The PDK used here is IHP SG13G2 with a modified .lib file: the timing, capacitance and power values were changed, while the .lef, .gds and wire RC files are unchanged. All results below are for the modified .lib, and differ from what the original PDK gives.

<file path="src/rtl/sig_div_seq.sv">
// sig_div_seq: iterative restoring divider for normalized significands, one quotient bit per clock
module sig_div_seq #(
    parameter int NEXP = 8,
    parameter int NSIG = 7
) (
    input  logic          clk,
    input  logic          rst_n,
    input  logic          in_valid,
    output logic          in_ready,
    input  logic [NSIG:0] a_sig,
    input  logic [NSIG:0] b_sig,
    output logic          out_valid,
    input  logic          out_ready,
    output logic [NSIG+1:0] q,
    output logic          sticky,
    output logic          err
);
    localparam int CW = $clog2(NSIG + 3);

    if (NEXP < 1) begin : g_nexp_chk
        $error("NEXP must be positive");
    end

    typedef enum logic [1:0] {IDLE, BUSY, DONE} state_t;

    state_t          state, state_nx;
    logic [NSIG+1:0] r, r_nx, q_nx, diff, sel;
    logic [NSIG:0]   b, b_nx;
    logic [CW-1:0]   cnt, cnt_nx;
    logic            sticky_nx, err_nx, qb;

    // state, operand and result registers; reset aborts any operation in flight
    always_ff @(posedge clk or negedge rst_n) begin
        if (!rst_n) begin
            state  <= IDLE;
            r      <= '0;
            b      <= '0;
            cnt    <= '0;
            q      <= '0;
            sticky <= 1'b0;
            err    <= 1'b0;
        end else begin
            state  <= state_nx;
            r      <= r_nx;
            b      <= b_nx;
            cnt    <= cnt_nx;
            q      <= q_nx;
            sticky <= sticky_nx;
            err    <= err_nx;
        end
    end

    // next-state and datapath: trial subtract, restore on negative, shift left
    always_comb begin
        state_nx  = state;
        r_nx      = r;
        b_nx      = b;
        cnt_nx    = cnt;
        q_nx      = q;
        sticky_nx = sticky;
        err_nx    = err;
        in_ready  = (state == IDLE);
        out_valid = (state == DONE);
        qb        = (r >= {1'b0, b});
        diff      = r - {1'b0, b};
        sel       = qb ? diff : r;
        case (state)
            IDLE: begin
                if (in_valid) begin
                    b_nx   = b_sig;
                    r_nx   = {1'b0, a_sig};
                    cnt_nx = CW'(NSIG + 2);
                    if (!b_sig[NSIG]) begin
                        q_nx      = '1;
                        sticky_nx = 1'b0;
                        err_nx    = 1'b1;
                        state_nx  = DONE;
                    end else begin
                        q_nx     = '0;
                        err_nx   = 1'b0;
                        state_nx = BUSY;
                    end
                end
            end
            BUSY: begin
                r_nx   = {sel[NSIG:0], 1'b0};
                q_nx   = {q[NSIG:0], qb};
                cnt_nx = cnt - CW'(1);
                if (cnt == CW'(1)) begin
                    sticky_nx = (r_nx != '0);
                    state_nx  = DONE;
                end
            end
            DONE: begin
                if (out_ready) state_nx = IDLE;
            end
            default: state_nx = IDLE;
        endcase
    end
endmodule

</file>
<file path="config.mk">
export PLATFORM = ihp-sg13g2
export DESIGN_NAME = sig_div_seq
export DESIGN_NICKNAME = d
export VERILOG_FILES = /design/src/rtl/sig_div_seq.sv
export SDC_FILE = /design/constraint.sdc
export NUM_CORES = 1
export LEC_CHECK = 0
export BUFFER_PORTS_ARGS = -buffer_cell sg13g2_buf_4
export CAP_MARGIN = 30
export CORE_MARGIN = 17
export CORE_UTILIZATION = 45
export CTS_BUF_LIST = sg13g2_buf_4
export CTS_CLUSTER_SIZE = 8
export DETAILED_ROUTE_END_ITERATION = 8
export LIB_FILES = /design/modified/sg13g2_stdcell_typ_1p20V_25C.lib
export PLACE_DENSITY_LB_ADDON = 0.12
export SLEW_MARGIN = 20
export SYNTH_ARGS = -nofsm -noshare
export SYNTH_HDL_FRONTEND = slang
export SYNTH_SLANG_ARGS = --single-unit
</file>
<file path="constraint.sdc">
create_clock -name clk -period 2.4 [get_ports clk]
set_clock_uncertainty 0.1 [all_clocks]
set_input_delay 0.48 -clock clk [delete_from_list [all_inputs] [get_ports clk]]
set_output_delay 0.48 -clock clk [all_outputs]
set_load 0.01 [all_outputs]
</file>
<file path="ihp-sg13g2_excerpts/config.mk">
# Some lines of ihp-sg13g2/config.mk
# The design's config.mk overrides what is set with ?=.
export DONT_USE_CELLS += \
sg13g2_lgcp_1 \
sg13g2_sighold \
sg13g2_slgcp_1 \
sg13g2_dfrbp_2
export IO_PLACER_V ?= Metal2
export IO_PLACER_H ?= Metal3
export MIN_ROUTING_LAYER    ?= Metal2
export MAX_ROUTING_LAYER    ?= Metal5
</file>
<file path="ihp-sg13g2_excerpts/tech.lef">
# Some lines of ihp-sg13g2/lef/sg13g2_tech.lef
LAYER Metal1
  TYPE ROUTING ;
  DIRECTION HORIZONTAL ;
  PITCH 0.42 ;
  WIDTH 0.16 ;
END Metal1
LAYER Metal2
  TYPE ROUTING ;
  DIRECTION VERTICAL ;
  PITCH 0.48 ;
  WIDTH 0.20 ;
END Metal2
LAYER Metal3
  TYPE ROUTING ;
  DIRECTION HORIZONTAL ;
  PITCH 0.42 ;
  WIDTH 0.20 ;
END Metal3
LAYER Metal4
  TYPE ROUTING ;
  DIRECTION VERTICAL ;
  PITCH 0.48 ;
  WIDTH 0.20 ;
END Metal4
LAYER Metal5
  TYPE ROUTING ;
  DIRECTION HORIZONTAL ;
  PITCH 0.42 ;
  WIDTH 0.20 ;
END Metal5
# Some lines of ihp-sg13g2/lef/sg13g2_stdcell.lef
SITE CoreSite
  CLASS CORE ;
  SIZE 0.48 BY 3.78 ;
END CoreSite
</file>
<file path="ihp-sg13g2_excerpts/setRC.tcl">
# Some lines of ihp-sg13g2/setRC.tcl
# kohm/um and pF/um, for estimates until the routed wires are extracted.
set_layer_rc -layer Metal2 -resistance 2.53519E-03 -capacitance 1.69121E-04
set_layer_rc -layer Metal3 -resistance 1.54329E-03 -capacitance 1.82832E-04
set_layer_rc -layer Metal4 -resistance 6.31424E-04 -capacitance 1.66454E-04
set_layer_rc -layer Metal5 -resistance 6.84051E-04 -capacitance 8.57431E-05
set_wire_rc -signal -resistance 2.07259E-03 -capacitance 1.73072E-04
set_wire_rc -clock -resistance 2.48603E-03 -capacitance 1.44812E-04
</file>
<file path="ihp-sg13g2_excerpts/modified/cells.lib">
/* modified .lib: these are not the original PDK's values */
/* An excerpt, not the whole library; the values are the modified ones that the flow read. It holds,
   for a selection of cell families, the type with the most instances after synthesis (run 1). It
   also covers part of the worst setup path after layout (run 1). Some of that path's arcs have
   their delay table, with only the index points near the path's slews and loads. Where several
   tables fit an arc's edges, the slowest sets its delay; tables that set no delay on this path are
   left out. Further tables are examples, with their first few index points only. Other cells,
   attributes and tables are omitted. */
/* /design/modified/sg13g2_stdcell_typ_1p20V_25C.lib (modified) */
library (sg13g2_stdcell_typ_1p20V_25C) {
  delay_model : table_lookup;
  capacitive_load_unit (1,pf);
  leakage_power_unit : "1pW";
  time_unit : "1ns";
  voltage_unit : "1V";
  nom_voltage : 1.2;
  power_lut_template (POWER_7x7ds1) {
    variable_1 : input_transition_time;
    variable_2 : total_output_net_capacitance;
  }
  lu_table_template (TIMING_DELAY_7x7ds1) {
    variable_1 : input_net_transition;
    variable_2 : total_output_net_capacitance;
  }
  power_lut_template (passive_POWER_7x1ds1) {
    variable_1 : input_transition_time;
  }
  cell (sg13g2_a21oi_1) {
    area : 9.072;
    cell_leakage_power : 152.254;
    pin (Y) {
      direction : "output";
      function : "!((A1*A2)+B1)";
    }
    pin (A1) {
      direction : "input";
      capacitance : 0.002381;
    }
    pin (A2) {
      direction : "input";
      capacitance : 0.0024091;
    }
    pin (B1) {
      direction : "input";
      capacitance : 0.00227385;
    }
  }
  cell (sg13g2_a221oi_1) {
    area : 14.5152;
    pin (Y) {
      direction : "output";
      function : "!((A1*A2)+(B1*B2)+C1)";
      timing () {
        related_pin : "B1";
        timing_sense : negative_unate;
        timing_type : combinational;
        when : "(A1 * !A2 * B2 * !C1)";
        cell_rise (TIMING_DELAY_7x7ds1) {
          index_1 ("0.0186, 0.0966");
          index_2 ("0.001, 0.0234");
          values ( \
            "0.0944812, 0.29327", \
            "0.120884, 0.32269" \
          );
        }
      }
    }
    pin (A1) {
      direction : "input";
      capacitance : 0.00234357;
    }
    pin (A2) {
      direction : "input";
      capacitance : 0.00237195;
    }
    pin (B1) {
      direction : "input";
      capacitance : 0.00231038;
    }
    pin (B2) {
      direction : "input";
      capacitance : 0.00238627;
    }
    pin (C1) {
      direction : "input";
      capacitance : 0.00225616;
    }
  }
  cell (sg13g2_and2_1) {
    area : 9.072;
    cell_leakage_power : 228.433;
    pin (X) {
      direction : "output";
      function : "(A*B)";
      timing () {
        related_pin : "A";
        timing_sense : positive_unate;
        timing_type : combinational;
        cell_rise (TIMING_DELAY_7x7ds1) {
          index_1 ("0.0186, 0.0966");
          index_2 ("0.001, 0.0234");
          values ( \
            "0.0470712, 0.0959082", \
            "0.0699259, 0.119454" \
          );
        }
      }
    }
    pin (A) {
      direction : "input";
      capacitance : 0.00241543;
    }
    pin (B) {
      direction : "input";
      capacitance : 0.00240931;
    }
  }
  cell (sg13g2_buf_1) {
    area : 7.2576;
    cell_leakage_power : 120.246;
    pin (X) {
      direction : "output";
      function : "A";
      timing () {
        related_pin : "A";
        timing_sense : positive_unate;
        timing_type : combinational;
        cell_rise (TIMING_DELAY_7x7ds1) {
          index_1 ("0.0186, 0.0966");
          index_2 ("0.0234, 0.039");
          values ( \
            "0.0876394, 0.120757", \
            "0.113413, 0.146585" \
          );
        }
      }
    }
    pin (A) {
      direction : "input";
      capacitance : 0.00172018;
    }
  }
  cell (sg13g2_dfrbpq_1) {
    area : 48.9888;
    cell_leakage_power : 714.722;
    pin (Q) {
      direction : "output";
      function : "IQ";
      timing () {
        related_pin : "CLK";
        timing_sense : non_unate;
        timing_type : rising_edge;
        cell_rise (TIMING_DELAY_7x7ds1) {
          index_1 ("0.0186, 0.0966");
          index_2 ("0.001, 0.0234, 0.039");
          values ( \
            "0.123486, 0.175029, 0.209249", \
            "0.153168, 0.205165, 0.239476" \
          );
        }
      }
    }
    pin (CLK) {
      direction : "input";
      capacitance : 0.00202187;
      internal_power () {
        rise_power (passive_POWER_7x1ds1) {
          index_1 ("0.0186, 0.0966");
          values ( \
            "0.00850604, 0.00820859" \
          );
        }
      }
    }
    pin (D) {
      direction : "input";
      capacitance : 0.00103632;
    }
    pin (RESET_B) {
      direction : "input";
      capacitance : 0.00371326;
    }
    ff (IQ,IQN) {
      clear : "RESET_B'";
      clocked_on : "CLK";
      next_state : "D";
    }
  }
  cell (sg13g2_inv_1) {
    area : 5.4432;
    cell_leakage_power : 113.406;
    pin (Y) {
      direction : "output";
      function : "!(A)";
      timing () {
        related_pin : "A";
        timing_sense : negative_unate;
        timing_type : combinational;
        cell_rise (TIMING_DELAY_7x7ds1) {
          index_1 ("0.0186, 0.0966");
          index_2 ("0.001, 0.0234");
          values ( \
            "0.0123388, 0.0509381", \
            "0.0239, 0.0764274" \
          );
        }
      }
    }
    pin (A) {
      direction : "input";
      capacitance : 0.00203589;
    }
  }
  cell (sg13g2_mux2_1) {
    area : 18.144;
    cell_leakage_power : 270.973;
    pin (X) {
      direction : "output";
      function : "(!S*A0)+(S*A1)";
      timing () {
        related_pin : "A0";
        timing_sense : positive_unate;
        timing_type : combinational;
        cell_rise (TIMING_DELAY_7x7ds1) {
          index_1 ("0.0186, 0.0966, 0.174");
          index_2 ("0.001, 0.0234, 0.039");
          values ( \
            "0.0474351, 0.0898365, 0.116489", \
            "0.068758, 0.111359, 0.138069", \
            "0.083268, 0.126405, 0.153201" \
          );
        }
      }
    }
    pin (A0) {
      direction : "input";
      capacitance : 0.00211322;
    }
    pin (A1) {
      direction : "input";
      capacitance : 0.0021923;
    }
    pin (S) {
      direction : "input";
      capacitance : 0.00383824;
    }
  }
  cell (sg13g2_nand2_1) {
    area : 7.2576;
    cell_leakage_power : 148.679;
    pin (Y) {
      direction : "output";
      function : "!(A*B)";
      internal_power () {
        related_pin : "B";
        rise_power (POWER_7x7ds1) {
          index_1 ("0.0186, 0.0966, 0.174");
          index_2 ("0.001, 0.0234");
          values ( \
            "0.00147698, 0.00158869", \
            "0.00136147, 0.00148561", \
            "0.00144956, 0.00143892" \
          );
        }
      }
    }
    pin (A) {
      direction : "input";
      capacitance : 0.00279935;
    }
    pin (B) {
      direction : "input";
      capacitance : 0.00288878;
    }
  }
  cell (sg13g2_nand4_1) {
    area : 10.8864;
    pin (Y) {
      direction : "output";
      function : "!(A*B*C*D)";
      timing () {
        related_pin : "D";
        timing_sense : negative_unate;
        timing_type : combinational;
        cell_rise (TIMING_DELAY_7x7ds1) {
          index_1 ("0.0186, 0.0966");
          index_2 ("0.001, 0.0234");
          values ( \
            "0.0194808, 0.0570661", \
            "0.0385197, 0.0820555" \
          );
        }
      }
    }
    pin (A) {
      direction : "input";
      capacitance : 0.0027849;
    }
    pin (B) {
      direction : "input";
      capacitance : 0.00292003;
    }
    pin (C) {
      direction : "input";
      capacitance : 0.0029382;
    }
    pin (D) {
      direction : "input";
      capacitance : 0.00290936;
    }
  }
  cell (sg13g2_nor2_1) {
    area : 7.2576;
    cell_leakage_power : 126.873;
    pin (Y) {
      direction : "output";
      function : "!(A+B)";
      timing () {
        related_pin : "B";
        timing_sense : negative_unate;
        timing_type : combinational;
        cell_fall (TIMING_DELAY_7x7ds1) {
          index_1 ("0.0186, 0.0966");
          index_2 ("0.001, 0.0234, 0.039");
          values ( \
            "0.0116275, 0.0390825, 0.0573518", \
            "0.0228941, 0.0634839, 0.0833112" \
          );
        }
      }
    }
    pin (A) {
      direction : "input";
      capacitance : 0.00212848;
    }
    pin (B) {
      direction : "input";
      capacitance : 0.00204334;
    }
  }
  cell (sg13g2_o21ai_1) {
    area : 9.072;
    cell_leakage_power : 258.346;
    pin (Y) {
      direction : "output";
      function : "!((A1+A2)*B1)";
      timing () {
        related_pin : "A2";
        timing_sense : negative_unate;
        timing_type : combinational;
        cell_rise (TIMING_DELAY_7x7ds1) {
          index_1 ("0.0186, 0.0966");
          index_2 ("0.001, 0.0234, 0.039");
          values ( \
            "0.0426932, 0.157946, 0.236327", \
            "0.0641651, 0.183954, 0.262593" \
          );
        }
      }
      internal_power () {
        related_pin : "B1";
        rise_power (POWER_7x7ds1) {
          index_1 ("0.0186, 0.0966");
          index_2 ("0.001, 0.0234");
          values ( \
            "0.0012946, 0.00168719", \
            "0.00117737, 0.00150676" \
          );
        }
      }
    }
    pin (A1) {
      direction : "input";
      capacitance : 0.00316926;
    }
    pin (A2) {
      direction : "input";
      capacitance : 0.00314016;
    }
    pin (B1) {
      direction : "input";
      capacitance : 0.00301705;
    }
  }
  cell (sg13g2_or4_1) {
    area : 14.5152;
    cell_leakage_power : 249.459;
    pin (X) {
      direction : "output";
      function : "(A+B+C+D)";
      timing () {
        related_pin : "B";
        timing_sense : positive_unate;
        timing_type : combinational;
        cell_fall (TIMING_DELAY_7x7ds1) {
          index_1 ("0.0186, 0.0966");
          index_2 ("0.001, 0.0234");
          values ( \
            "0.143247, 0.211924", \
            "0.164202, 0.233003" \
          );
        }
      }
    }
    pin (A) {
      direction : "input";
      capacitance : 0.00183737;
    }
    pin (B) {
      direction : "input";
      capacitance : 0.00177298;
    }
    pin (C) {
      direction : "input";
      capacitance : 0.00174972;
    }
    pin (D) {
      direction : "input";
      capacitance : 0.00169143;
    }
  }
  cell (sg13g2_xnor2_1) {
    area : 14.5152;
    cell_leakage_power : 272.674;
    pin (Y) {
      direction : "output";
      function : "!(A^B)";
      timing () {
        related_pin : "A";
        timing_sense : non_unate;
        timing_type : combinational;
        cell_rise (TIMING_DELAY_7x7ds1) {
          index_1 ("0.0186, 0.0966, 0.174");
          index_2 ("0.001, 0.0234");
          values ( \
            "0.0402531, 0.137947", \
            "0.060634, 0.161751", \
            "0.0732949, 0.182312" \
          );
        }
      }
    }
    pin (A) {
      direction : "input";
      capacitance : 0.0059591;
    }
    pin (B) {
      direction : "input";
      capacitance : 0.00539361;
    }
  }
}
</file>
(results with the modified .lib)
# == Word level (Yosys, flattened, before mapping) ==
# Cells that the tools add are included.
# word_totals
reg_bits,34
out_inout_bits,13
elab_cells,42
inputBits,20
# op_classes
n_reduce_logical,7
order_cmp,1
n_eq_ne,7
n_addsub,2
muxes,18
# op_table
cell,n
one-hot mux 9 bit (2 select lines),2
2-to-1 mux 9 bit,3
greater-or-equal comparator 9 x 8 -> 1 bit,1
2-to-1 mux 2 bit,4
2-to-1 mux 8 bit,1
one-hot mux 4 bit (2 select lines),1
nonzero test 8 bit,1
subtractor 8 bit,1
"inequality test 2 bit, second input constant",3
one-hot mux 2 bit (3 select lines),1
"== test 4 x 1 -> 1 bit, second input constant",1
2-to-1 mux 1 bit,4
2-to-1 mux 4 bit,1
AND reduction 2 bit,2
AND reduction 4 bit,1
"subtractor 4 x 1 -> 4 bit, second input constant",1
AND reduction 3 bit,1
"== test 2 x 1 -> 1 bit, second input constant",1
"== test 2 bit, second input constant",1
zero test 2 bit,1
"inequality test 2 x 1 -> 1 bit, second input constant",1
one-hot mux 1 bit (2 select lines),1
nonzero test 2 bit,1

# == Depth between registers and ports, before layout ==
# Gate-level depths: netlist (run 1).
# logic_depth
ltp_word,5
ltp_mapped,12
mapped_depth_nobuf,10

# == Worst setup path after synthesis (run 1) ==
# No wires, ideal clock.
# synth_path
path_kind,register to register
start,register r[2]
end,register r[1]
stages_incl_launch_ff,12
n_path_buf,1
period_less_slack_ns,1.358
path_slack_ns,1.042
setup_time_ns,0.108
t_required_ns,2.192
arrival_ns,1.151
cell_sequence,dfrbpq_1 > buf_16 > inv_2 > a221oi_1 > a21o_1 > nor3_1 > or4_1 > o21ai_1 > and2_2 > nand2_2 > xor2_1 > a221oi_1
# synth_via
elab_chain_len,3
# synth_lines
element,line_no,rtl
"start, declared",27,"logic [NSIG+1:0] r, r_nx, q_nx, diff, sel;"
"start signal, assigned",44,r <= r_nx;
greater-or-equal comparator 9 x 8 -> 1 bit,64,"qb = (r >= {1'b0, b});"
2-to-1 mux 8 bit,66,sel = qb ? diff : r;
one-hot mux 9 bit (2 select lines),67,case (state)
# No other way between the ends.
# A chain may end at the register's enable or synchronous reset.

# == Worst setup path after layout (run 1) ==
# layout_path
start,register r[2]
end,register sticky
# layout_via
elab_chain_len,5
elab_cells_between_ends,6
classes_between,1 x add/sub; 1 x order compare; 3 x mux; 1 x reduce/logical
# layout_lines
element,line_no,rtl
subtractor 8 bit or greater-or-equal comparator 9 x 8 -> 1 bit (tied branches),"65, 64",
2-to-1 mux 8 bit *,66,
nonzero test 8 bit *,90,sticky_nx = (r_nx != '0);
2-to-1 mux 1 bit *,89,if (cnt == CW'(1)) begin
one-hot mux 1 bit (2 select lines) *,67,
"end signal, assigned",48,sticky <= sticky_nx;
"end, declared",15,"output logic sticky,"
# Mark *: on every way between the ends. The rest lies on a longest branch, timed or not. The select of a mux whose other input is x is not followed.

# == The excerpt's cells in the synthesized netlist (run 1) ==
# synth_cells_by_type
cell,n,area_um2
o21ai_1,42,381.0
dfrbpq_1,34,1665.6
nand2_1,30,217.7
nor2_1,29,210.5
a21oi_1,24,217.7
inv_1,22,119.8
buf_1,11,79.8
a221oi_1,9,130.6
xnor2_1,8,116.1
mux2_1,7,127.0
nand4_1,7,76.2
or4_1,2,29.0
and2_1,2,18.1
types not in the excerpt (21),88,1017.2
all cells,315,4406.5

# == Slew, load and delay along the final worst setup path (run 1) ==
# Extracted parasitics: loads include the wires, and delays are computed at the effective capacitance, not at the whole load.
# layout_path_start
path_kind,register to register
launch_clk_at_ns,0.1567
# layout_path_arcs
cell,arc,edges,input_wire_delay_ns,in_slew_ns,fanout,output_load_pF,cell_delay_ns,out_arrival_ns
dfrbpq_1,CLK to Q,rise to rise,0.0000,0.0301,3,0.0153,0.1607,0.3174
buf_1,A to X,rise to rise,0.0001,0.0556,8,0.0275,0.1084,0.4260
nor2b_1,B_N to Y,rise to rise,0.0002,0.0897,2,0.0066,0.0716,0.4979
nor2_1,B to Y,rise to fall,0.0000,0.0402,1,0.0034,0.0182,0.5160
a221oi_1,B1 to Y,fall to rise,0.0000,0.0150,6,0.0187,0.2501,0.7662
nor3_1,A to Y,rise to fall,0.0002,0.2860,4,0.0126,0.0798,0.8462
or4_1,B to X,fall to fall,0.0001,0.0537,4,0.0162,0.1993,1.0456
o21ai_1,A2 to Y,fall to rise,0.0001,0.0676,5,0.0190,0.1509,1.1966
a21o_1,A1 to X,rise to rise,0.0002,0.1578,1,0.0050,0.1482,1.3450
nand4_1,B to Y,rise to fall,0.0000,0.0381,1,0.0104,0.0871,1.4322
nand4_1,D to Y,fall to rise,0.0002,0.0826,1,0.0043,0.0414,1.4738
a21o_1,A2 to X,rise to rise,0.0000,0.0302,1,0.0021,0.0920,1.5658
# layout_path_end
arrival_ns,1.5658
t_required_ns,2.3670
path_slack_ns,0.8012

(results with the modified .lib)
==> impl_metrics.toml, run 1 <==
[status]
outcome = "finished clean"

[floorplan]
die_y_um = 133
tap_cells = 0
core_mm2 = 0.00930
pin_count = 33
dieWidth_um = 133
start_util = 0.474
die_area_mm2 = 0.0177
row_count = 25

[sta]
timing.hold.ws_ns = 0.125
finalCritPeriodShare = 0.666
post-route-min-period_ns = 1.60
layout_setup_ws_ns = 0.801
rsz0062_at_grt = "false"
finalHoldViolations = 0
fanout_violations = 0
maxSlewViolCount = 0
relSlewSlack = 0.886
setup_viol_count_final = 0
tns_ns = 0
tightest_slew_ns = 0.286
max_freq_mhz = 625

[detailed_routing]
wl_metal3_um = 3960
dr_wl_metal4_um = 370
num_vias = 2369
wl_metal2_um = 4500
drtIter0Drc = 121
ant_nets = 0
drc = 0
vias_per_cell = 6.49
finalWirelength_um = 8860
wl_per_cell_um = 24.3
firstDrtPassIters = 4

[clocking]
clockBufferDepth = 2
clkTransAtPathRegs_ns = 0.03
htree_levels = 3
cts_root_buf = "buf_4"
ctsResizeCount = 0
cts_made_buffers = 9
cts-hold-fix-buffers = 0
worstSkewPairLatency_ns = 0.16
cts_tree = "built"
post-cts-setup-buffers = 0
cts.sinks = 34

[layout]
final_area_mm2 = 0.00494
drive_gt1_frac = 0.137
num-nets-final = 381
stdcell_count = 365
layout_common_cells = "42 x o21ai_1, 41 x buf_4, 34 x dfrbpq_1"
layout.cells.most_common = "o21ai_1"
diodes = 0
area.growth.synth_to_final_pct = 12.0
fin_util = 0.531
n_fill_cell = 554

[critical_path]
cp-end-kind = "flip-flop"
arrival_ns = 1.57
cp.depth = 11
crit_family = "compound AO/OA/AOI/OAI gates"
cp_max_fo = 8
reg2reg_depth = 11
r2r-end = "sticky$_DFFE_PN0P_"
rrSetupSlack_ns = 0.80
crit_slowest_cell = "a221oi_1"
path_class = "flip-flop to flip-flop"
critPathBufInv = 1
required_ns = 2.37
r2r-start = "r[2]$_DFFE_PN0P_"
crit_chain = "buf_1, nor2b_1, nor2_1, a221oi_1, nor3_1, or4_1, o21ai_1, a21o_1, nand4_1, nand4_1, a21o_1"
worstSetupStartpointType = "flip-flop"
critical_path.max_stage_delay_ns = 0.25

[place]
place_area_mm2 = 0.00477
place.gp.congestion = 0.482
place_ws_ns = 0.816
dp_hpwl_um = 6930
io_buffers = 32
place_inst = 350

[synth]
synth.area.mux_share = 0.0288
syn_nets = 335
ys_top_cells_by_area = "dfrbpq_1 38%, o21ai_1 8.6%, nand2_1 4.9%, a21oi_1 4.9%, nor2_1 4.8%"
synth_xor_area_frac = 0.0362
synth_cells = 315
ys_types = 34
seq_area_frac_synth = 0.378
syn_avg_cell_area_um2 = 14.0
yosys.area.top_type = "dfrbpq_1"
ys_ff_latch = 34
synth.top_cell.area_share = 0.378
synth_compound_area_frac = 0.230
ys.flop_type = "dfrbpq_1"
synth-simple-area-share = 0.236
synth.cell_area_mm2 = 0.00441
yosys_warnings = 1
synth_comb_area_leader = "simple AND/OR/NAND/NOR gates"

[worst_hold_path]
hold_end = "err$_DFFE_PN0P_"
hold_depth = 1
hp-class = "flip-flop to flip-flop"
holdCritStartpoint = "err$_DFFE_PN0P_"

[global_routing]
grt_pass1_wl_um = 14600
grt_max_degree = 9
antenna_found_initial = 0
grt_usage = 0.0728
overflow = 0
grt_pass1_vias = 2367

[power]
p_leak_nw = 563
p_per_area_mw_per_mm2 = 571
p_sw_mw = 1.12
power_mw = 2.82
p_sw_frac = 0.399
power_frac_comb = 0.532
internal-power_mw = 1.69
p_clk_frac = 0.097
vdd_ir_drop_max_v = 0.00378
p_seq_frac = 0.371

[job]
drv_cap = 0
-- cells by family after synthesis --
group	after synthesis
AO/OA/AOI/OAI	100
multiplexers	7
AND/OR/NAND/NOR	119
XOR/XNOR	11
flip-flops	34
buffers and inverters	44
-- per-layer routing --
| layer | global-route usage | share of wire |
|---|---|---|
| Metal2 | 0.183 | 0.51 |
| Metal3 | 0.113 | 0.45 |
| Metal4 | 0.00346 | 0.042 |
| Metal5 | 0 | 0.0030 |
-- worst max-delay path by stage --
stage	endpoint	start	slack [ns]
floorplan	r[1]$_DFFE_PN0P_	r[2]$_DFFE_PN0P_	1.04
global placement	r[1]$_DFFE_PN0P_	r[2]$_DFFE_PN0P_	0.91
detailed placement	r[1]$_DFFE_PN0P_	r[2]$_DFFE_PN0P_	0.82
CTS	r[1]$_DFFE_PN0P_	r[2]$_DFFE_PN0P_	0.83
global route	r[4]$_DFFE_PN0P_	r[2]$_DFFE_PN0P_	0.65
finish	sticky$_DFFE_PN0P_	r[2]$_DFFE_PN0P_	0.80
-- cell type report --
class / instances / area (um^2) / area share
clock buffer: 9 / 131 / 0.0265
multi-input combinational: 237 / 2340 / 0.474
clock inverter: 6 / 32.7 / 0.00662
timing repair buffer: 55 / 631 / 0.128
inverter: 24 / 134 / 0.0272
sequential: 34 / 1670 / 0.338
-- registers in the layout (all words and copies together) (netlist names) --
name	count
q	9
r	9
b	8
cnt	4
state	2
err	1
sticky	1
-- synthesized netlist by cell type, types with 2 or more instances --
cell	number
and2_1	2
nor2b_1	12
nand2_2	2
nor3_1	10
nand4_1	7
inv_2	2
buf_8	4
dfrbpq_1	34
nand3_1	6
buf_2	2
a221oi_1	9
nor2_1	29
a21oi_1	24
o21ai_1	42
buf_4	2
xnor2_1	8
xor2_1	3
nand2_1	30
nor4_1	4
buf_1	11
a21o_1	8
inv_1	22
or4_1	2
nand3b_1	3
mux2_1	7
nand2b_1	6
a22oi_1	17
-- worst register-to-register path: stages (launching register included) --
cell      delay, ns
dfrbpq_1       0.16
buf_1          0.11
nor2b_1        0.07
nor2_1         0.02
a221oi_1       0.25
nor3_1         0.08
or4_1          0.20
o21ai_1        0.15
a21o_1         0.15
nand4_1        0.09
nand4_1        0.04
a21o_1         0.09
-- power groups by stage --
stage / clock [mW] / combinational [mW] / sequential (mW)
after detailed placement: 0 / 1.48 / 1.05
after CTS: 0.278 / 1.49 / 1.05
after global placement: 0 / 1.46 / 1.04
after global routing: 0.305 / 1.69 / 1.09
final: 0.272 / 1.50 / 1.05
after floorplan: 0 / 1.19 / 0.989
No activity file was read; power rests on OpenSTA's default activity.
==> inputs of run 2 (changes only) <==
clock period = 1.61 ns   (was 2.4 ns; I/O delays follow)
(results with the modified .lib)
==> impl_metrics.toml, run 2 (synthesis gave the netlist of run 1 again) <==
[detailed_routing]
num_vias = 2421
drc = 0
drtIter0Drc = 230
vias_per_cell = 6.54
wl_per_cell_um = 23.9
ant_nets = 0
firstDrtPassIters = 4
finalWirelength_um = 8830

[critical_path]
path_class = "flip-flop to flip-flop"
arrival_ns = 1.44
rrSetupSlack_ns = 0.10
worstSetupStartpointType = "flip-flop"
r2r-end = "r[2]$_DFFE_PN0P_"
cp-end-kind = "flip-flop"
required_ns = 1.54
r2r-start = "r[1]$_DFFE_PN0P_"
cp_max_fo = 7
reg2reg_depth = 10

[clocking]
cts_root_buf = "buf_4"
cts-hold-fix-buffers = 0
htree_levels = 3
clkTransAtPathRegs_ns = 0.03
worstSkewPairLatency_ns = 0.16
clockBufferDepth = 2
cts_tree = "built"
cts_made_buffers = 9
cts.sinks = 34

[floorplan]
pin_count = 33
die_area_mm2 = 0.0177
row_count = 25
dieWidth_um = 133
core_mm2 = 0.00930
die_y_um = 133
tap_cells = 0
start_util = 0.474

[layout]
reg_top3 = "q: 9 flops, r: 9 flops, b: 8 flops"
num-nets-final = 386
layout_common_cells = "42 x o21ai_1, 41 x buf_4, 34 x dfrbpq_1"
drive_gt1_frac = 0.141
area.growth.synth_to_final_pct = 12.9
diodes = 0
layout.cells.most_common = "o21ai_1"

[global_routing]
antenna_found_initial = 0
grt_max_degree = 9
grt_usage = 0.0722
grt_pass1_vias = 2399
grt_pass1_wl_um = 14500
overflow = 0

[place]
place.gp.congestion = 0.483
place_ws_ns = 0.0850
io_buffers = 32
dp_hpwl_um = 6830

[power]
p_per_area_mw_per_mm2 = 850
p_sw_mw = 1.67
power_frac_comb = 0.535
internal-power_mw = 2.55
p_clk_frac = 0.096
p_seq_frac = 0.369
p_leak_nw = 562
power_mw = 4.23
vdd_ir_drop_max_v = 0.00753
p_sw_frac = 0.395

[sta]
maxSlewViolCount = 0
finalCritPeriodShare = 0.937
relSlewSlack = 0.914
layout_setup_ws_ns = 0.101
max_freq_mhz = 663
setup_viol_count_final = 0
timing.hold.ws_ns = 0.127
fanout_violations = 0
post-route-min-period_ns = 1.51
finalHoldViolations = 0
tightest_slew_ns = 0.216

[worst_hold_path]
hp-class = "flip-flop to flip-flop"
hold_end = "err$_DFFE_PN0P_"
hold_depth = 1
holdCritStartpoint = "err$_DFFE_PN0P_"

[job]
drv_cap = 0

[status]
outcome = "finished clean"
run 2: changes by cell type in the layout (fill, tap and decap cells not counted):
| cell | change |
|---|---|
| a21o_2 | +1 |
| buf_1 | +4 |
| buf_2 | +1 |
| a21o_1 | -1 |
run 2: metrics by stage:
stage | std cells | TNS, ns | cell area [um^2] | util
5_1_grt | 370 | -0.0275 | 4980 | 0.535
3_5_place_dp | 353 | 0 | 4790 | 0.516
2_1_floorplan | 315 | 0 | 4410 | -
3_3_place_gp | 353 | 0 | 4790 | 0.516
4_1_cts | 368 | 0 | 4960 | 0.533
6_report | 370 | 0 | 4980 | 0.535
run 2: worst max-delay path by stage:
stage / startpoint / endpoint / slack, ns
final: r[1]$_DFFE_PN0P_ / r[2]$_DFFE_PN0P_ / 0.10
after global routing: r[1]$_DFFE_PN0P_ / r[1]$_DFFE_PN0P_ / -0.01
after CTS: r[1]$_DFFE_PN0P_ / r[2]$_DFFE_PN0P_ / 0.06
after detailed placement: r[1]$_DFFE_PN0P_ / r[1]$_DFFE_PN0P_ / 0.08
after global placement: r[1]$_DFFE_PN0P_ / r[2]$_DFFE_PN0P_ / 0.12
after floorplan: r[2]$_DFFE_PN0P_ / r[1]$_DFFE_PN0P_ / 0.25
run 2: area by class of cell:
class	instances	area, um^2
fillers	542	4320
multi-input cells	237	2340
flip-flops and latches	34	1670
repair buffers	60	670
inverters	24	134
clock buffers	9	131
clock inverters	6	32.7
run 2: layer usage:
layer / routed length [um] / share of wire / up-vias / track usage
Metal5: 0 / 0 / - / 0
Metal4: 405 / 0.046 / 0 / 0
Metal3: 4000 / 0.45 / 67 / 0.112
Metal2: 4430 / 0.50 / 1119 / 0.185
Metal1: - / - / 1235 / -
run 2: timing repair:
action	4_1_cts	5_1_grt
setup buffers	0	2
endpoints found under the setup margin	0	8
gates resized for setup	0	1
run 2: worst max-delay path, cell delays in order (launching register included):
cell,delay (ns)
dfrbpq_1,0.19
inv_1,0.07
a221oi_1,0.14
a21o_2,0.17
nor3_1,0.04
or4_1,0.20
o21ai_1,0.13
nand2_1,0.09
nor2_1,0.05
xnor2_1,0.04
a221oi_1,0.17
run 2: power by group through the flow:
stage	clock [mW]	sequential, mW	combinational [mW]
floorplan	0	1.47	1.78
finish	0.405	1.56	2.26
global placement	0	1.56	2.20
global route	0.459	1.61	2.55
detailed placement	0	1.57	2.20
CTS	0.421	1.56	2.22
==> inputs of run 3 (changes only) <==
CORE_ASPECT_RATIO = 2   (was unset)
(results with the modified .lib)
==> impl_metrics.toml, run 3 (synthesis gave the netlist of run 1 again) <==
[place]
place_inst = 353
place.gp.congestion = 0.490
place_ws_ns = 0.140
dp_hpwl_um = 7410
io_buffers = 32
place_area_mm2 = 0.00479

[detailed_routing]
drc = 0
finalWirelength_um = 9500
num_vias = 2400
firstDrtPassIters = 4
drtIter0Drc = 166
ant_nets = 0
vias_per_cell = 6.52
wl_per_cell_um = 25.8

[floorplan]
tap_cells = 0
start_util = 0.465
dieWidth_um = 104
core_mm2 = 0.00947
row_count = 36
die_area_mm2 = 0.0181
die_y_um = 174
pin_count = 33

[sta]
timing.hold.ws_ns = 0.126
layout_setup_ws_ns = 0.135
maxSlewViolCount = 0
tightest_slew_ns = 0.220
post-route-min-period_ns = 1.48
max_freq_mhz = 678
finalCritPeriodShare = 0.916
finalHoldViolations = 0
rsz0062_at_grt = "false"
tns_ns = 0
fanout_violations = 0
setup_viol_count_final = 0
relSlewSlack = 0.912

[clocking]
cts.sinks = 34
cts_root_buf = "buf_4"
cts_made_buffers = 9
worstSkewPairLatency_ns = 0.16
cts_tree = "built"
clockBufferDepth = 2
clkTransAtPathRegs_ns = 0.03
htree_levels = 3

[worst_hold_path]
hp-class = "flip-flop to flip-flop"
hold_end = "err$_DFFE_PN0P_"
hold_depth = 1
holdCritStartpoint = "err$_DFFE_PN0P_"

[critical_path]
r2r-start = "r[0]$_DFFE_PN0P_"
rrSetupSlack_ns = 0.13
cp_max_fo = 8
crit_start = "r[0]$_DFFE_PN0P_"
cp-end-kind = "flip-flop"
r2r-end = "r[1]$_DFFE_PN0P_"
required_ns = 1.55
worstSetupStartpointType = "flip-flop"
arrival_ns = 1.42
path_class = "flip-flop to flip-flop"
reg2reg_depth = 11

[layout]
layout.cells.most_common = "o21ai_1"
reg_top3 = "q: 9 flops, r: 9 flops, b: 8 flops"
fin_util = 0.524
n_fill_cell = 583
area.growth.synth_to_final_pct = 12.6
drive_gt1_frac = 0.141
num-nets-final = 384
layout_common_cells = "42 x o21ai_1, 41 x buf_4, 34 x dfrbpq_1"
stdcell_count = 368
final_area_mm2 = 0.00496
diodes = 0

[power]
power_mw = 4.26
power_frac_comb = 0.536
p_sw_frac = 0.402
p_clk_frac = 0.096
p_seq_frac = 0.369
vdd_ir_drop_max_v = 0.00622
p_per_area_mw_per_mm2 = 858
p_leak_nw = 574
internal-power_mw = 2.54
p_sw_mw = 1.71

[global_routing]
antenna_found_initial = 0
grt_pass1_wl_um = 15300
grt_usage = 0.0791
grt_max_degree = 9
grt_pass1_vias = 2367
overflow = 0

[status]
outcome = "finished clean"

[job]
drv_cap = 0
-- run 3: changes by cell type in the layout (fill, tap and decap cells not counted) --
cell | previous run | this run
buf_1 | 27 | 25
-- run 3: how the worst max path moves through the flow --
stage,endpoint,slack [ns],cells after the start
6_report,r[1]$_DFFE_PN0P_,0.13,11
5_1_grt,r[1]$_DFFE_PN0P_,0.008,10
4_1_cts,r[1]$_DFFE_PN0P_,0.12,10
3_5_place_dp,r[1]$_DFFE_PN0P_,0.14,10
3_3_place_gp,sticky$_DFFE_PN0P_,0.15,10
2_1_floorplan,r[1]$_DFFE_PN0P_,0.25,11
-- run 3: repair_timing --
action | in CTS | in global routing
hold buffers | 0 | 0
resized for setup | 0 | 2
endpoints found under the setup margin | 0 | 2
setup buffers | 0 | 0
hold endpoints to repair | 0 | 0
-- run 3: worst max-delay path, stage by stage (launching register included) --
cell	delay [ns]
dfrbpq_1	0.19
nand2b_2	0.07
nor2_2	0.02
a221oi_1	0.15
buf_2	0.11
nor3_1	0.04
or4_1	0.20
o21ai_1	0.10
and2_2	0.12
nand2_2	0.03
xor2_1	0.07
a221oi_1	0.15
-- run 3: power groups by stage --
stage	sequential (mW)	combinational (mW)	clock [mW]
2_1_floorplan	1.47	1.78	0
3_5_place_dp	1.58	2.24	0
6_report	1.57	2.28	0.408
4_1_cts	1.57	2.26	0.419
5_1_grt	1.63	2.55	0.462
3_3_place_gp	1.57	2.24	0
-- run 3: metal layers --
metal	GRT usage	wire length, um	vias up
Metal2	0.227	5490	1078
Metal3	0.0983	3440	88
Metal4	0.00706	563	0
Metal5	0	0	-
Metal1	-	-	1234
-- run 3: area by class of cell --
class / count / area [um^2] / share of cell area
flip-flops and latches: 34 / 1670 / 0.336
repair buffers: 58 / 655 / 0.132
inverters: 24 / 134 / 0.0271
multi-input cells: 237 / 2340 / 0.472
clock inverters: 6 / 32.7 / 0.00658
clock buffers: 9 / 131 / 0.0263
